**src/rtl/vga_pkg.sv**
```systemverilog
// Shared types and constants for the VGA frame-buffer read path.
// Latency: none (declarations only).
// Backpressure: not applicable.
package vga_pkg;

  typedef enum logic {
    SCALE_1X = 1'b0,
    SCALE_2X = 1'b1
  } scale_mode_e;

  localparam int H_ACTIVE = 640;
  localparam int V_ACTIVE = 480;
  localparam int CH_W     = 4;

  typedef struct packed {
    logic [CH_W-1:0] r;
    logic [CH_W-1:0] g;
    logic [CH_W-1:0] b;
  } rgb_t;

endpackage

```
**src/rtl/vga_delay_line.sv**
```systemverilog
// Fixed-depth shift register that carries flags alongside the BRAM read.
// Latency: DEPTH clocks from d to q.
// Backpressure: none, it advances on every clock.
module vga_delay_line #(
  parameter int W     = 1,
  parameter int DEPTH = 1
) (
  input  logic         clk,
  input  logic         reset_n,
  input  logic [W-1:0] d,
  output logic [W-1:0] q
);

  logic [W-1:0] pipe [DEPTH];

  always_ff @(posedge clk or negedge reset_n) begin
    if (!reset_n) begin
      for (int i = 0; i < DEPTH; i++) pipe[i] <= '0;
    end else begin
      pipe[0] <= d;
      for (int i = 1; i < DEPTH; i++) pipe[i] <= pipe[i-1];
    end
  end

  assign q = pipe[DEPTH-1];

endmodule

```
**src/rtl/vga_fb_scaler_reader.sv**
```systemverilog
// Frame-buffer read controller: screen coordinates to BRAM address, 1:1 or 2x doubling.
// Latency: RD_LAT+2 clocks from coordinate to RGB and delayed syncs, in both modes.
// Backpressure: none, it follows the pixel clock unconditionally.
module vga_fb_scaler_reader
  import vga_pkg::*;
#(
  parameter int             IMG_W    = 320,
  parameter int             IMG_H    = 240,
  parameter int             PIX_W    = 12,
  parameter int             ADDR_W   = 17,
  parameter int             RD_LAT   = 1,
  parameter logic [PIX_W-1:0] BG_COLOR = '0
) (
  input  logic              clk,
  input  logic              reset_n,
  input  logic [9:0]        x_coor,
  input  logic [8:0]        y_coor,
  input  logic              display_en,
  input  logic              h_sync,
  input  logic              v_sync,
  input  logic              mode,
  output logic              re,
  output logic [ADDR_W-1:0] rAddr,
  input  logic [PIX_W-1:0]  rData,
  output logic [PIX_W/3-1:0] vgaRed,
  output logic [PIX_W/3-1:0] vgaGreen,
  output logic [PIX_W/3-1:0] vgaBlue,
  output logic              h_sync_o,
  output logic              v_sync_o
);

  localparam int CW = PIX_W / 3;

  logic [ADDR_W-1:0] addr_cnt;
  logic [ADDR_W-1:0] line_start;
  logic [ADDR_W-1:0] eff;
  logic              mode_q;
  logic              synced;
  scale_mode_e       scale;
  logic              frame_start;
  logic              synced_eff;
  logic              act;
  logic              border;
  logic [10:0]       x_lim;
  logic [9:0]        y_lim;
  logic              act_d, border_d, hs_d, vs_d;
  logic [PIX_W-1:0]  rgb_q;

  // The frame_start pixel already uses the freshly sampled mode and counts as synced.
  always_comb begin
    frame_start = display_en && (x_coor == '0) && (y_coor == '0);
    scale       = scale_mode_e'(frame_start ? mode : mode_q);
    synced_eff  = synced || frame_start;
    x_lim       = (scale == SCALE_2X) ? 11'(2*IMG_W) : 11'(IMG_W);
    y_lim       = (scale == SCALE_2X) ? 10'(2*IMG_H) : 10'(IMG_H);
    act         = display_en && synced_eff && ({1'b0, x_coor} < x_lim) && ({1'b0, y_coor} < y_lim);
    border      = display_en && synced_eff;
    eff         = frame_start ? '0 : addr_cnt;
  end

  always_ff @(posedge clk or negedge reset_n) begin
    if (!reset_n) begin
      addr_cnt   <= '0;
      line_start <= '0;
      mode_q     <= 1'b0;
      synced     <= 1'b0;
      re         <= 1'b0;
      rAddr      <= '0;
    end else begin
      if (frame_start) begin
        mode_q <= mode;
        synced <= 1'b1;
      end
      re    <= act;
      rAddr <= act ? eff : '0;
      if (act) begin
        if (scale == SCALE_1X) begin
          addr_cnt <= eff + ADDR_W'(1);
        end else begin
          if (x_coor == '0) line_start <= eff;
          // Even line ends by rewinding, so the odd line re-reads the same source line.
          if ((x_coor == 10'(2*IMG_W-1)) && !y_coor[0])
            addr_cnt <= line_start;
          else
            addr_cnt <= eff + ADDR_W'(x_coor[0]);
        end
      end
    end
  end

  vga_delay_line #(
    .W     (4),
    .DEPTH (RD_LAT + 1)
  ) u_dly (
    .clk     (clk),
    .reset_n (reset_n),
    .d       ({act, border, h_sync, v_sync}),
    .q       ({act_d, border_d, hs_d, vs_d})
  );

  always_ff @(posedge clk or negedge reset_n) begin
    if (!reset_n) begin
      rgb_q    <= '0;
      h_sync_o <= 1'b0;
      v_sync_o <= 1'b0;
    end else begin
      rgb_q    <= act_d ? rData : (border_d ? BG_COLOR : '0);
      h_sync_o <= hs_d;
      v_sync_o <= vs_d;
    end
  end

  assign vgaRed   = rgb_q[PIX_W-1 -: CW];
  assign vgaGreen = rgb_q[PIX_W-1-CW -: CW];
  assign vgaBlue  = rgb_q[CW-1:0];

endmodule

```
**config.mk**
```make
export PLATFORM = asap7
export DESIGN_NAME = vga_fb_scaler_reader
export DESIGN_NICKNAME = d
export VERILOG_FILES = /design/src/rtl/vga_pkg.sv /design/src/rtl/vga_delay_line.sv /design/src/rtl/vga_fb_scaler_reader.sv
export SDC_FILE = /design/constraint.sdc
export NUM_CORES = 1
export LEC_CHECK = 0
export BUFFER_PORTS_ARGS = -buffer_cell BUFx3_ASAP7_75t_R
export CAP_MARGIN = 10
export CORE_ASPECT_RATIO = 0.7
export CORE_MARGIN = 2
export CORE_UTILIZATION = 39
export CORNER = TC
export CTS_CLUSTER_SIZE = 28
export DETAILED_ROUTE_END_ITERATION = 6
export MAX_ROUTING_LAYER = M5
export PLACE_DENSITY = 0.65
export SLEW_MARGIN = 20
export SYNTH_ARGS = -nofsm -noshare
export SYNTH_HDL_FRONTEND = slang
export SYNTH_SLANG_ARGS = --single-unit
```
**constraint.sdc**
```tcl
# times in ps, capacitances in fF
create_clock -name clk -period 860 [get_ports clk]
set_input_delay 43 -clock clk [delete_from_list [all_inputs] [get_ports clk]]
set_output_delay 43 -clock clk [all_outputs]
set_load 0.5 [all_outputs]
```
# Word level (Yosys, flattened, before mapping)

Cells that the tools add are included.

Word-level logic and storage cells: 35
Register bits after elaboration: 76
Input port bits: 37
Output and inout port bits: 32

$lt $le $gt $ge: 2
Add/sub/neg operators: 2
Multiplexer cells: 8
Equality and inequality tests: 1
Reductions and logical operators: 11

Operators with widths:

| kind                  | count |
|---|---|
| $mux 17               | 4 |
| $add 17x1->17         | 1 |
| $add 17x1->17 const B | 1 |
| $mux 12               | 1 |
| $eq 10x10->1 const B  | 1 |
| $logic_not 10->1      | 1 |
| $lt 10x10->1          | 1 |
| $mux 10               | 1 |
| $logic_not 9->1       | 1 |
| $lt 9x9->1            | 1 |
| $mux 9                | 1 |
| $logic_and 1x1->1     | 6 |
| $reduce_and 3->1      | 1 |
| $logic_not 1->1       | 1 |
| $logic_or 1x1->1      | 1 |
| $mux 1                | 1 |

# Depth between registers and ports, before layout

Gate-level depths: netlist of run 1.

Depth in word-level cells: 9
Mapped depth: 9
Gate-level depth less buffers: 7

# Modules after synthesis

Synthesis of run 1 repeated with hierarchy kept, for this count alone.

Cell total of the unflattened synthesis: 438
Area total of the unflattened synthesis: 62.971 um2

Modules (own cells, without submodules):

| module               | seq. area each (um2) | cells each | times used | area each (um2) |
|---|---|---|---|---|
| vga_fb_scaler_reader | 25.777               | 417        | 1          | 59.020 |
| vga_delay_line       | 3.033                | 21         | 1          | 3.951 |

# Worst setup path before layout of run 1

Ideal clock, no wire load.

Path type: input -> register
Start point: input x_coor[1]
End point: register line_start[10]
Data required time: 835.8 ps
Slack: 507.2 ps
Arrival: 328.6 ps
Buffers on the path: 1
Library setup time: 24.2 ps
Stages on the path: 8
Cell sequence: OR4x1 OR5x1 OA31x2 OR2x2 INVx1 NAND3x1 BUFx3 AOI21x1

Longest elaborated chain between the ends: 9
Elaborated cells between the ends (all ways): 14
Classes of those cells: 2 x order compare; 4 x mux; 8 x reduce/logical

Ends and longest elaborated chain:

| what                              | line                                                   | RTL |
|---|---|---|
| start, declared                   | vga_fb_scaler_reader.sv:16                             | `input logic [9:0] x_coor,` |
| $logic_not 10->1                  | vga_fb_scaler_reader.sv:51, vga_fb_scaler_reader.sv:80 |  |
| $logic_and 1x1->1 (2 in a row)    | vga_fb_scaler_reader.sv:51                             | `frame_start = display_en && (x_coor == '0) && (y_coor == '0);` |
| $mux 1                            | -                                                      |  |
| $mux 10                           | vga_fb_scaler_reader.sv:54                             | `x_lim = (scale == SCALE_2X) ? 11'(2*IMG_W) : 11'(IMG_W);` |
| $lt 10x10->1                      | vga_fb_scaler_reader.sv:56                             | `act = display_en && synced_eff && ({1'b0, x_coor} < x_lim) && ({1'b0, y_coor} < y_lim);` |
| $logic_and 1x1->1 (2 in a row)    | vga_fb_scaler_reader.sv:56                             |  |
| $reduce_and 3->1 (no source line) | -                                                      |  |
| end signal, assigned              | vga_fb_scaler_reader.sv:64                             | `line_start <= '0;` |
| end signal, assigned              | vga_fb_scaler_reader.sv:80                             | `if (x_coor == '0) line_start <= eff;` |
| end, declared                     | vga_fb_scaler_reader.sv:35                             | `logic [ADDR_W-1:0] line_start;` |

Several ways; a longest one is shown, not always the timed one.
A chain may end at the register's enable or synchronous reset.

# Worst setup path in the final report of run 1

Start point: input x_coor[1]
End point: register addr_cnt[11]

Longest elaborated chain between the ends: 8
Elaborated cells between the ends (all ways): 19
Classes of those cells: 2 x add/sub; 2 x order compare; 1 x eq/ne; 6 x mux; 8 x reduce/logical

Ends and longest elaborated chain:

| what                                                                  | line                       | RTL |
|---|---|---|
| parallel branches: the longest is 8 deep, another holds $add 17x1->17 | -                          |  |
| end signal, assigned                                                  | vga_fb_scaler_reader.sv:78 | `addr_cnt <= eff + ADDR_W'(1);` |
| end signal, assigned                                                  | vga_fb_scaler_reader.sv:83 | `addr_cnt <= line_start;` |
| end signal, assigned                                                  | vga_fb_scaler_reader.sv:85 | `addr_cnt <= eff + ADDR_W'(x_coor[0]);` |
| end, declared                                                         | vga_fb_scaler_reader.sv:34 | `logic [ADDR_W-1:0] addr_cnt;` |

Parallel ways; which one is timed is not known.

==> flow_summary.json, run 1 <==
{
  "placeableCoreArea_sq_um": 162,
  "cts_root_buffer": "BUFx4",
  "max-cap-violations": 0,
  "final_hold_vios": 0,
  "switching_power_uw": 102,
  "run_status": "completed",
  "ios": 69,
  "total_clock_buffers_created_by_cts": 9,
  "vdd_ir_drop_max_mv": 1.32,
  "grt_start_max_net_pins": 74,
  "synth_top_cells_by_area": "DFFASRHQNx1 (42%), OA31x2 (5.0%), INVx1 (4.8%)",
  "drc_errors": 0,
  "post-route-period-util": 0.616,
  "drive_gt1_frac": 0.295,
  "worst_skew_pair.late_latency_ps": 67,
  "pre_cts_ws_ps": 274,
  "grt-ovfl-total": 0,
  "grt_use_total": 0.0831,
  "setup_repair_after_global_routing_missed_its_margin": "false",
  "postLayoutSetupSlackWorst_ps": 331,
  "placed_instance_area_sq_um": 74.6,
  "cp_data_arrival_time_ps": 577,
  "placement_rows": 39,
  "detail_route.iter0.violations": 98,
  "setup_violations": 0,
  "seq_power_share": 0.407,
  "netlist-cell-type-count": 36,
  "max_freq_mhz": 1890,
  "gp_routability_congestion": 0.664,
  "worst_r2r_endpoint": "addr_cnt[11]",
  "synth_top_cell_by_area": "DFFASRHQNx1",
  "post_cts.repair.setup_buffers": 0,
  "synth.yosys.warnings": 1,
  "timing.clock.skew_ps": 3.83,
  "place.port_buffers": 68,
  "synth_async_sr_flop_share": 1.00,
  "antennaDiodeCount": 0,
  "share_comb_of_total_power": 0.343,
  "worstReg2RegStart": "mode_q",
  "initial_core_util": 0.404,
  "route.detailed.wl_per_inst_um": 2.22,
  "final_area_sq_um": 78.5,
  "sw_frac_of_total": 0.373,
  "synth-seq-area-share": 0.423,
  "tightest_slew_margin_relative_to_the_limit": 0.328,
  "r2r_slack_ps": 381,
  "dp_hpwl_um": 1120,
  "slew_viol_final": 0,
  "synth_to_layout_area_growth_pct": 19.9,
  "synthesis.area_sq_um": 65.5,
  "timing.critical_path.to_type": "flop",
  "drtAntennaViolNets": 0,
  "power_density_nw_per_um2": 3480,
  "drtPass1Iterations": 4,
  "final_wirelength_um": 1530,
  "vias": 4957,
  "syn-instance-count": 466,
  "internal-power_uw": 171,
  "worstRegToRegCells": 5,
  "die_area_sq_um": 289,
  "final_net_count": 646,
  "min_period_ps": 529,
  "n_fill_cell": 843,
  "cp_max_fo": 44,
  "crit_required_ps": 907,
  "critPathLaunchType": "input pin",
  "yosys_register_bits": 73,
  "dominantRegCellSynth": "DFFASRHQNx1",
  "die_height_um": 14.8,
  "first_global_vias": 4480,
  "fin_setup_tns_ps": 0,
  "worstSetupPathType": "input pin to flop",
  "clk_transition_reported_paths_ps": 25,
  "cts.htree.levels": 3,
  "detail_route.vias_per_cell": 7.16,
  "post_synth.cell_area_avg_sq_um": 0.140,
  "cts_tree": "built",
  "die_w_um": 19.5,
  "tightest_slew_ps": 215,
  "synth_top_area_share": 0.423,
  "cts.path.max_buffers": 2,
  "path_type_of_the_worst_min_delay_path": "input pin to async pin",
  "tritoncts_num_sinks": 73,
  "clkPwrFrac": 0.250,
  "static_leakage_uw": 0.0561,
  "grt_first_pass_wirelength_um": 2400
}
cell usage in the layout, fill, tap and decap left out, types with 2 or more instances in the layout:
| master | instances |
|---|---|
| NOR2x1 | 21 |
| AO31x2 | 2 |
| OA211x2 | 6 |
| AOI21x1 | 23 |
| INVx4 | 2 |
| XNOR2x2 | 8 |
| OAI22x1 | 3 |
| AOI211x1 | 4 |
| OR5x1 | 5 |
| AND4x1 | 29 |
| NAND3x1 | 3 |
| AND2x2 | 17 |
| TIEHIx1 | 73 |
| OR2x2 | 11 |
| OAI21x1 | 6 |
| AND3x1 | 22 |
| DFFASRHQNx1 | 73 |
| OR4x1 | 15 |
| OR3x1 | 19 |
| AO221x1 | 6 |
| BUFx3 | 70 |
| OA31x2 | 15 |
| INVx1 | 72 |
| NOR3x1 | 3 |
| BUFx2 | 19 |
| OA221x2 | 2 |
| BUFx4 | 9 |
| AND5x1 | 2 |
| AO32x1 | 5 |
| NAND2x1 | 30 |
| AO21x1 | 18 |
| OA21x2 | 9 |
cell type report:
type | count | area (sq um) | area share
clock buffer | 10 | 1.12 | 0.0143
inverter | 73 | 3.21 | 0.0409
tie | 73 | 3.19 | 0.0407
tap | 78 | 2.27 | 0.0290
timing repair buffer | 91 | 8.09 | 0.103
sequential | 73 | 27.7 | 0.353
clock inverter | 6 | 0.816 | 0.0104
multi-input combinational | 288 | 32.1 | 0.409
state kept, by name, indices dropped and copies added (netlist names):
signal	cells
rAddr	17
addr_cnt	17
mode_q	1
h_sync_o	1
u_dly.pipe	2
v_sync_o	1
synced	1
re	1
u_dly.q	3
line_start	17
rgb_q	12
through the flow:
stage	hold slack [ps]	instances	util	power, uW
global placement	46.7	655	0.460	204
global route	0.0403	692	0.484	284
floorplan	21.8	538	-	185
detailed placement	47.2	655	0.460	204
finish	4.10	692	0.484	273
CTS	3.92	687	0.479	274
routing by layer:
layer | global-route usage | routed length (um) | part of all wire
M2 | 0.150 | 613 | 0.40
M3 | 0.113 | 668 | 0.44
M4 | 0.0341 | 209 | 0.14
M5 | 0.0174 | 43 | 0.028
M6 | - | 0 | 0
M7 | - | 0 | 0
repair_timing:
action | CTS | global route
gates resized for setup | 0 | 0
hold buffers | 16 | 3
endpoints found under the hold margin | 14 | 17
cells in the mapped netlist (all sizes together) (4+ instances only):
cell       number
AND2           17
AND3           22
AND4           29
AO21           18
AO221           6
AO32            5
AOI21          23
AOI211          4
BUF            31
DFFASRHQN      73
INV            73
NAND2          31
NOR2           21
OA21            9
OA211           6
OA31           15
OAI21           6
OR2            11
OR3            19
OR4            15
OR5             5
XNOR2           8
worst max-delay path by stage:
stage / from / end / slack (ps) / depth (start not counted)
6_report: x_coor[1] / addr_cnt[11] / 331 / 8
5_1_grt: x_coor[1] / addr_cnt[10] / 327 / 8
4_1_cts: x_coor[1] / addr_cnt[3] / 348 / 8
3_5_place_dp: x_coor[1] / addr_cnt[3] / 274 / 8
3_3_place_gp: x_coor[1] / addr_cnt[11] / 284 / 8
2_1_floorplan: x_coor[1] / line_start[10] / 507 / 8
power groups by stage:
stage / Sequential, uW / Combinational [uW] / Clock, uW
after CTS: 111 / 92.4 / 70.2
final: 111 / 93.6 / 68.3
after detailed placement: 113 / 90.9 / 0
after global routing: 112 / 98.2 / 73.4
after global placement: 113 / 90.6 / 0
after floorplan: 105 / 80.2 / 0
kinds of logic after synthesis:
group / share of synthesized area
AND/OR/NAND/NOR: 0.258
buffers and inverters: 0.0862
AO/OA/AOI/OAI: 0.210
flip-flops: 0.423
XOR/XNOR: 0.0221
other: 0.000668
critical path: stages:
cell     delay (ps)
BUFx3            15
OR4x1            41
OR5x1            91
NOR3x1           73
OA221x2         102
NAND2x2          82
INVx2            59
AO221x1          45
No activity file was read; power rests on OpenSTA's default activity.
==> inputs of run 2 (changes only) <==
Settings changed: ABC_AREA set to 1.
Clock period 860 ps to 500 ps, I/O delays scaled along.
==> run 2 against run 1 <==
  * Die area rose by 5.5%
  * Global-route usage is essentially flat
  * Final area up 9.8%
  * Hold slack worse by 0.22 ps
  * Final cell count increased by 16%
  * Clock-buffer cell count fell by 1
  * Highest routed layer unchanged
  * Critical path type unchanged
  * Routed wire length up 3.7%
  * Non-clock buffer count grew 22
  * Sequential power is 68% higher
  * Synthesized area is 7.2% higher
  * Clock power increased by 71%
  * Utilization grew 1.7 points
==> flow_summary.json, run 2 <==
{
  "synth_top_cells_by_area": "DFFASRHQNx1 (39%), NOR2x1 (9.8%), NAND2x1 (8.2%)",
  "power_density_nw_per_um2": 7330,
  "route.detailed.wl_per_inst_um": 1.98,
  "syn-instance-count": 537,
  "layout_top_registers": "addr_cnt (17), line_start (17), rAddr (17)",
  "cp_cell_sequence": "BUFx2 > BUFx3 > NOR2x1 > NAND2x2 > NOR2x2 > NAND2x2 > NOR2x2 > NAND2x2 > NAND2x2 > AOI21x1 > NOR3x1 > NAND2x2 > BUFx3 > NOR2x1",
  "vdd_ir_drop_max_mv": 2.23,
  "die_height_um": 15.2,
  "cts.htree.levels": 3,
  "min_from": "rData[2]",
  "critical_path.most_common_cell": "NAND2x2",
  "worstSetupPathType": "input pin to flop",
  "final_wirelength_um": 1590,
  "m4WireLength_um": 177,
  "placeableCoreArea_sq_um": 172,
  "yosys_register_bits": 73,
  "synth_top_area_share": 0.394,
  "detail_route.vias_per_cell": 6.23,
  "synth_to_layout_area_growth_pct": 22.7,
  "cp_max_fo": 23,
  "clk_transition_reported_paths_ps": 28,
  "drc_errors": 0,
  "yosys.cell_count.top_type": "INVx1",
  "fin_setup_tns_ps": 0,
  "setup_violations": 0,
  "synth_top_cell_by_area": "DFFASRHQNx1",
  "first_global_vias": 4530,
  "static_leakage_uw": 0.0654,
  "n_fill_cell": 896,
  "cts_tree": "built",
  "final_net_count": 755,
  "dp_hpwl_um": 1220,
  "placement_rows": 40,
  "critPathSlowestCell": "NAND2x2",
  "routedLengthm2_um": 715,
  "crit_required_ps": 557,
  "m3_wirelength_um": 639,
  "final_hold_vios": 0,
  "slowest_delay_ps": 72,
  "cts.path.max_buffers": 2,
  "post_cts.resized_instances": 0,
  "hold-worst-slack_ps": 3.88,
  "synth_async_sr_flop_share": 1.00,
  "post_synth.cell_area_avg_sq_um": 0.131,
  "run_status": "completed",
  "detail_route.iter0.violations": 102,
  "grt_use_total": 0.0831,
  "die_w_um": 20.0,
  "slew_viol_final": 0,
  "min_period_ps": 372,
  "r2r_slack_ps": 153,
  "total_clock_buffers_created_by_cts": 9,
  "ios": 69,
  "netlist-cell-type-count": 26,
  "initial_core_util": 0.408,
  "final_core_utilization": 0.501,
  "vias": 5000,
  "most-common-layout-cells": "INVx1 (103), NOR2x1 (79), BUFx3 (74), DFFASRHQNx1 (73), TIEHIx1 (73)",
  "drtAntennaViolNets": 0,
  "tritoncts_num_sinks": 73,
  "max_freq_mhz": 2690,
  "tightest_slew_margin_relative_to_the_limit": 0.569,
  "synthesis.area_sq_um": 70.2,
  "synth_top_cells_by_count": "INVx1 (103), NOR2x1 (79), DFFASRHQNx1 (73)",
  "grt_start_max_net_pins": 74,
  "cts_root_buffer": "BUFx4",
  "antennaDiodeCount": 0,
  "postLayoutSetupSlackWorst_ps": 128,
  "setup_repair_after_global_routing_missed_its_margin": "false",
  "timing.critical_path.to_type": "flop",
  "synth-seq-area-share": 0.394,
  "cp_data_arrival_time_ps": 429,
  "layout_commonest_cell": "INVx1",
  "drtPass1Iterations": 4,
  "worstRegToRegCells": 8,
  "critPathLaunchType": "input pin",
  "worst_r2r_endpoint": "line_start[7]",
  "path_type_of_the_worst_min_delay_path": "input pin to flop",
  "post-layout-total-power_uw": 631,
  "grt_first_pass_wirelength_um": 2510,
  "die_area_sq_um": 305,
  "worst_skew_pair.late_latency_ps": 66,
  "drive_gt1_frac": 0.289,
  "post-route-period-util": 0.743,
  "place.port_buffers": 68,
  "worstReg2RegStart": "mode_q",
  "dominantRegCellSynth": "DFFASRHQNx1",
  "tightest_slew_ps": 138,
  "synth.yosys.warnings": 1,
  "max-cap-violations": 0,
  "grt-ovfl-total": 0,
  "pre_cts_ws_ps": 73.3,
  "hold_path_depth": 5,
  "dominant_delay_contributor_by_cell_family_on_the_critical_path": "simple AND/OR/NAND/NOR gates",
  "gp_routability_congestion": 0.655,
  "worstHoldEndpoint": "rgb_q[2]",
  "timing.clock.skew_ps": 4.90,
  "path_buf_inv": 3
}
-- run 2: cell count changes in the layout (fill, tap and decap cells not counted), moves of 27 or more --
| cell | before | now |
|---|---|---|
| NAND2x1 | 30 | 66 |
| INVx1 | 72 | 103 |
| NAND2x2 | 1 | 29 |
| AND4x1 | 29 | 2 |
| NOR2x1 | 21 | 79 |
-- run 2: worst max-delay path by stage --
| stage | from | end | slack, ps | cells past startpoint |
|---|---|---|---|---|
| 2_1_floorplan | x_coor[0] | line_start[7] | 157 | 15 |
| 6_report | x_coor[8] | rAddr[3] | 128 | 14 |
| 4_1_cts | x_coor[8] | rAddr[11] | 129 | 14 |
| 5_1_grt | x_coor[8] | rAddr[3] | 113 | 14 |
| 3_5_place_dp | x_coor[8] | rAddr[11] | 73 | 13 |
| 3_3_place_gp | display_en | rAddr[4] | 82 | 14 |
-- run 2: cell type report --
type	instances	area (sq um)	share of cell area
Inverter	105	4.62	0.0536
Tap cell	80	2.33	0.0271
Multi-Input combinational cell	343	36.2	0.420
Clock inverter	7	1.36	0.0157
Sequential cell	73	27.7	0.321
Tie cell	73	3.19	0.0371
Timing Repair Buffer	113	9.89	0.115
Clock buffer	9	0.919	0.0107
-- run 2: logic make-up (layout without fill, tap and decap cells) --
kind of cell | after synthesis | count (layout) | synth area share
AOI/OAI and AO/OA | 97 | 97 | 0.150
other | 1 | 73 | 0.000623
and+or+nand+nor | 235 | 235 | 0.340
DFF | 73 | 73 | 0.394
xor gates and xnor gates | 11 | 11 | 0.0251
buffers and inverters | 120 | 234 | 0.0897
-- run 2: report_power, final --
| group | leakage, uW | total [uW] | switching [uW] | internal (uW) |
|---|---|---|---|---|
| Sequential | 0.0124 | 187 | 19.2 | 168 |
| Combinational | 0.0510 | 327 | 208 | 119 |
| Clock | 0.00199 | 117 | 75.5 | 41.5 |
| Total | 0.0654 | 631 | 303 | 328 |
-- run 2: routing by layer --
| metal | global-route usage | share of wire |
|---|---|---|
| M6 | - | 0 |
| M2 | 0.176 | 0.45 |
| M4 | 0.0202 | 0.11 |
| M7 | - | 0 |
| M3 | 0.102 | 0.40 |
| M5 | 0.0155 | 0.037 |
-- run 2: tightest hold or removal path: cells and delay by family --
family,cells,cell delay [ps]
simple gates,1,8
buf+inv,4,55
-- run 2: per-stage QoR --
step | cell area (sq um) | std cells
after floorplan | 73.3 | 609
after global placement | 80.6 | 749
after detailed placement | 80.6 | 749
after CTS | 85.3 | 798
after global routing | 86.2 | 803
final | 86.2 | 803
-- run 2: repair_timing --
item | 4_1_cts | 5_1_grt
setup buffers | 0 | 0
endpoints found under the hold margin | 19 | 73
hold buffers | 33 | 3
==> inputs of run 3 (changes only) <==
Settings changed: PLACE_DENSITY 0.65 to 0.67.
Clock period 500 ps to 330 ps, I/O delays scaled along.
==> run 3 against run 2 <==
  * Sequential share of layout area down 1.6 points
  * Hold slack lost 2.1 ps
  * Total power grew 63%
  * Final area grew 5.4%
  * Sequential power up 52%
  * Critical endpoint is now line_start[10]
  * Highest routed layer unchanged
==> flow_summary.json, run 3 (synthesis gave the netlist of run 2 again) <==
{
  "share_comb_of_total_power": 0.549,
  "setup_violations": 0,
  "hold-worst-slack_ps": 1.80,
  "die_height_um": 15.2,
  "tightest_slew_margin_relative_to_the_limit": 0.276,
  "cts.path.max_buffers": 2,
  "min_period_ps": 300,
  "cts_tree": "built",
  "top_layer": "M5",
  "place.port_buffers": 68,
  "worstRegToRegCells": 8,
  "worstSetupPathType": "flop to flop",
  "grt_start_max_net_pins": 74,
  "placeableCoreArea_sq_um": 172,
  "drtPass1Iterations": 4,
  "placement_rows": 40,
  "seq_power_share": 0.277,
  "critical_path_depth_in_cells": 8,
  "worst_r2r_endpoint": "line_start[10]",
  "final_hold_vios": 0,
  "setup_repair_after_global_routing_missed_its_margin": "false",
  "placed_instance_area_sq_um": 85.5,
  "total_clock_buffers_created_by_cts": 9,
  "worstReg2RegStart": "mode_q",
  "grt_use_total": 0.0875,
  "final_area_sq_um": 90.8,
  "max-cap-violations": 0,
  "die_area_sq_um": 305,
  "first_global_vias": 4886,
  "routedLengthm2_um": 755,
  "m4WireLength_um": 174,
  "slowest_delay_ps": 60,
  "vdd_ir_drop_max_mv": 4.25,
  "cp_cell_sequence": "AO21x1 > NAND2x2 > BUFx6f > AND2x2 > AND3x1 > BUFx3 > NAND2x1 > NAND2x2",
  "post-layout-total-power_uw": 1030,
  "most-common-layout-cells": "BUFx3 (114), INVx1 (102), NOR2x1 (78), DFFASRHQNx1 (73), TIEHIx1 (73)",
  "final_net_count": 812,
  "sw_frac_of_total": 0.446,
  "timing.clock.skew_ps": 5.53,
  "layout_commonest_cell": "BUFx3",
  "antennaDiodeCount": 0,
  "die_w_um": 20.0,
  "worst_skew_pair.late_latency_ps": 66,
  "layout_top_registers": "addr_cnt (17), line_start (17), rAddr (17)",
  "detail_route.vias_per_cell": 6.10,
  "tightest_slew_ps": 232,
  "path_type_of_the_worst_min_delay_path": "input pin to async pin",
  "fin_setup_tns_ps": 0,
  "cp_max_fo": 13,
  "switching_power_uw": 458,
  "dominant_delay_contributor_by_cell_family_on_the_critical_path": "simple AND/OR/NAND/NOR gates",
  "crit_required_ps": 378,
  "clkPwrFrac": 0.173,
  "post-route-period-util": 0.909,
  "r2r_slack_ps": 30,
  "power_density_nw_per_um2": 11300,
  "ios": 69,
  "tritoncts_num_sinks": 73,
  "slew_viol_final": 0,
  "post_cts.repair.setup_buffers": 0,
  "clk_transition_reported_paths_ps": 26,
  "dp_hpwl_um": 1330,
  "drtAntennaViolNets": 0,
  "route.detailed.wl_per_inst_um": 1.94,
  "final_wirelength_um": 1670,
  "drc_errors": 0,
  "grt-ovfl-total": 0,
  "path_buf_inv": 2,
  "timing.critical_path.to_type": "flop",
  "critical_path.most_common_cell": "NAND2x2",
  "gp_routability_congestion": 0.649,
  "synth_to_layout_area_growth_pct": 29.3,
  "static_leakage_uw": 0.0745,
  "cp_data_arrival_time_ps": 347,
  "grt_first_pass_wirelength_um": 2620,
  "run_status": "completed",
  "max_freq_mhz": 3330,
  "cts.htree.levels": 3,
  "critPathSlowestCell": "DFFASRHQNx1",
  "cts_root_buffer": "BUFx4",
  "detail_route.iter0.violations": 93,
  "initial_core_util": 0.408,
  "m3_wirelength_um": 675,
  "critPathLaunchType": "flop",
  "vias": 5247,
  "drive_gt1_frac": 0.344,
  "internal-power_uw": 569
}
## run 3: cell count changes in the layout (fill, tap and decap cells not counted)
cell	delta
BUFx3	+40
BUFx2	+10
BUFx6f	+9
BUFx16f	-2
CKINVDCx5p33	-2
INVx3	+2
INVx4	-2
BUFx10	+1
INVx1	-1
INVx2	+1
INVx6	+1
NOR2x1	-1
NOR2x2	+1
## run 3: layout make-up
class	count	area [sq um]
fill	848	81.3
multi-input combinational	343	36.2
sequential	73	27.7
timing repair buffer	170	14.8
inverter	105	4.64
tie	73	3.19
tap	80	2.33
clock buffer	10	1.12
clock inverter	6	0.802
## run 3: routing by layer
layer	track usage	vias up
M1	-	2031
M2	0.175	2885
M3	0.112	293
M4	0.0257	38
M5	0.0175	0
M6	-	0
M7	-	-
## run 3: timing repair
action / CTS / global route
hold buffers: 46 / 0
endpoints found under the hold margin: 88 / 0
gates resized for setup: 0 / 0
## run 3: worst max-delay path by stage
stage / start / to / slack (ps)
2_1_floorplan: x_coor[0] / line_start[7] / -0.7
4_1_cts: mode_q / line_start[10] / 34
3_5_place_dp: x_coor[8] / line_start[8] / -4
5_1_grt: mode_q / line_start[10] / 22
3_3_place_gp: x_coor[8] / line_start[10] / 0.6
6_report: mode_q / line_start[10] / 30
## run 3: metrics by stage
stage / setup slack [ps] / std cells / util
after global placement: 0.640 / 798 / 0.497
after global routing: 22.0 / 860 / 0.528
final: 30.1 / 860 / 0.528
after floorplan: -0.723 / 609 / -
after CTS: 33.7 / 860 / 0.528
after detailed placement: -3.93 / 798 / 0.497
## run 3: power by group through the flow
stage / clock (uW) / sequential [uW] / combinational [uW]
2_1_floorplan: 0 / 285 / 397
3_3_place_gp: 0 / 291 / 549
3_5_place_dp: 0 / 290 / 552
4_1_cts: 182 / 284 / 563
5_1_grt: 191 / 287 / 591
6_report: 178 / 285 / 564
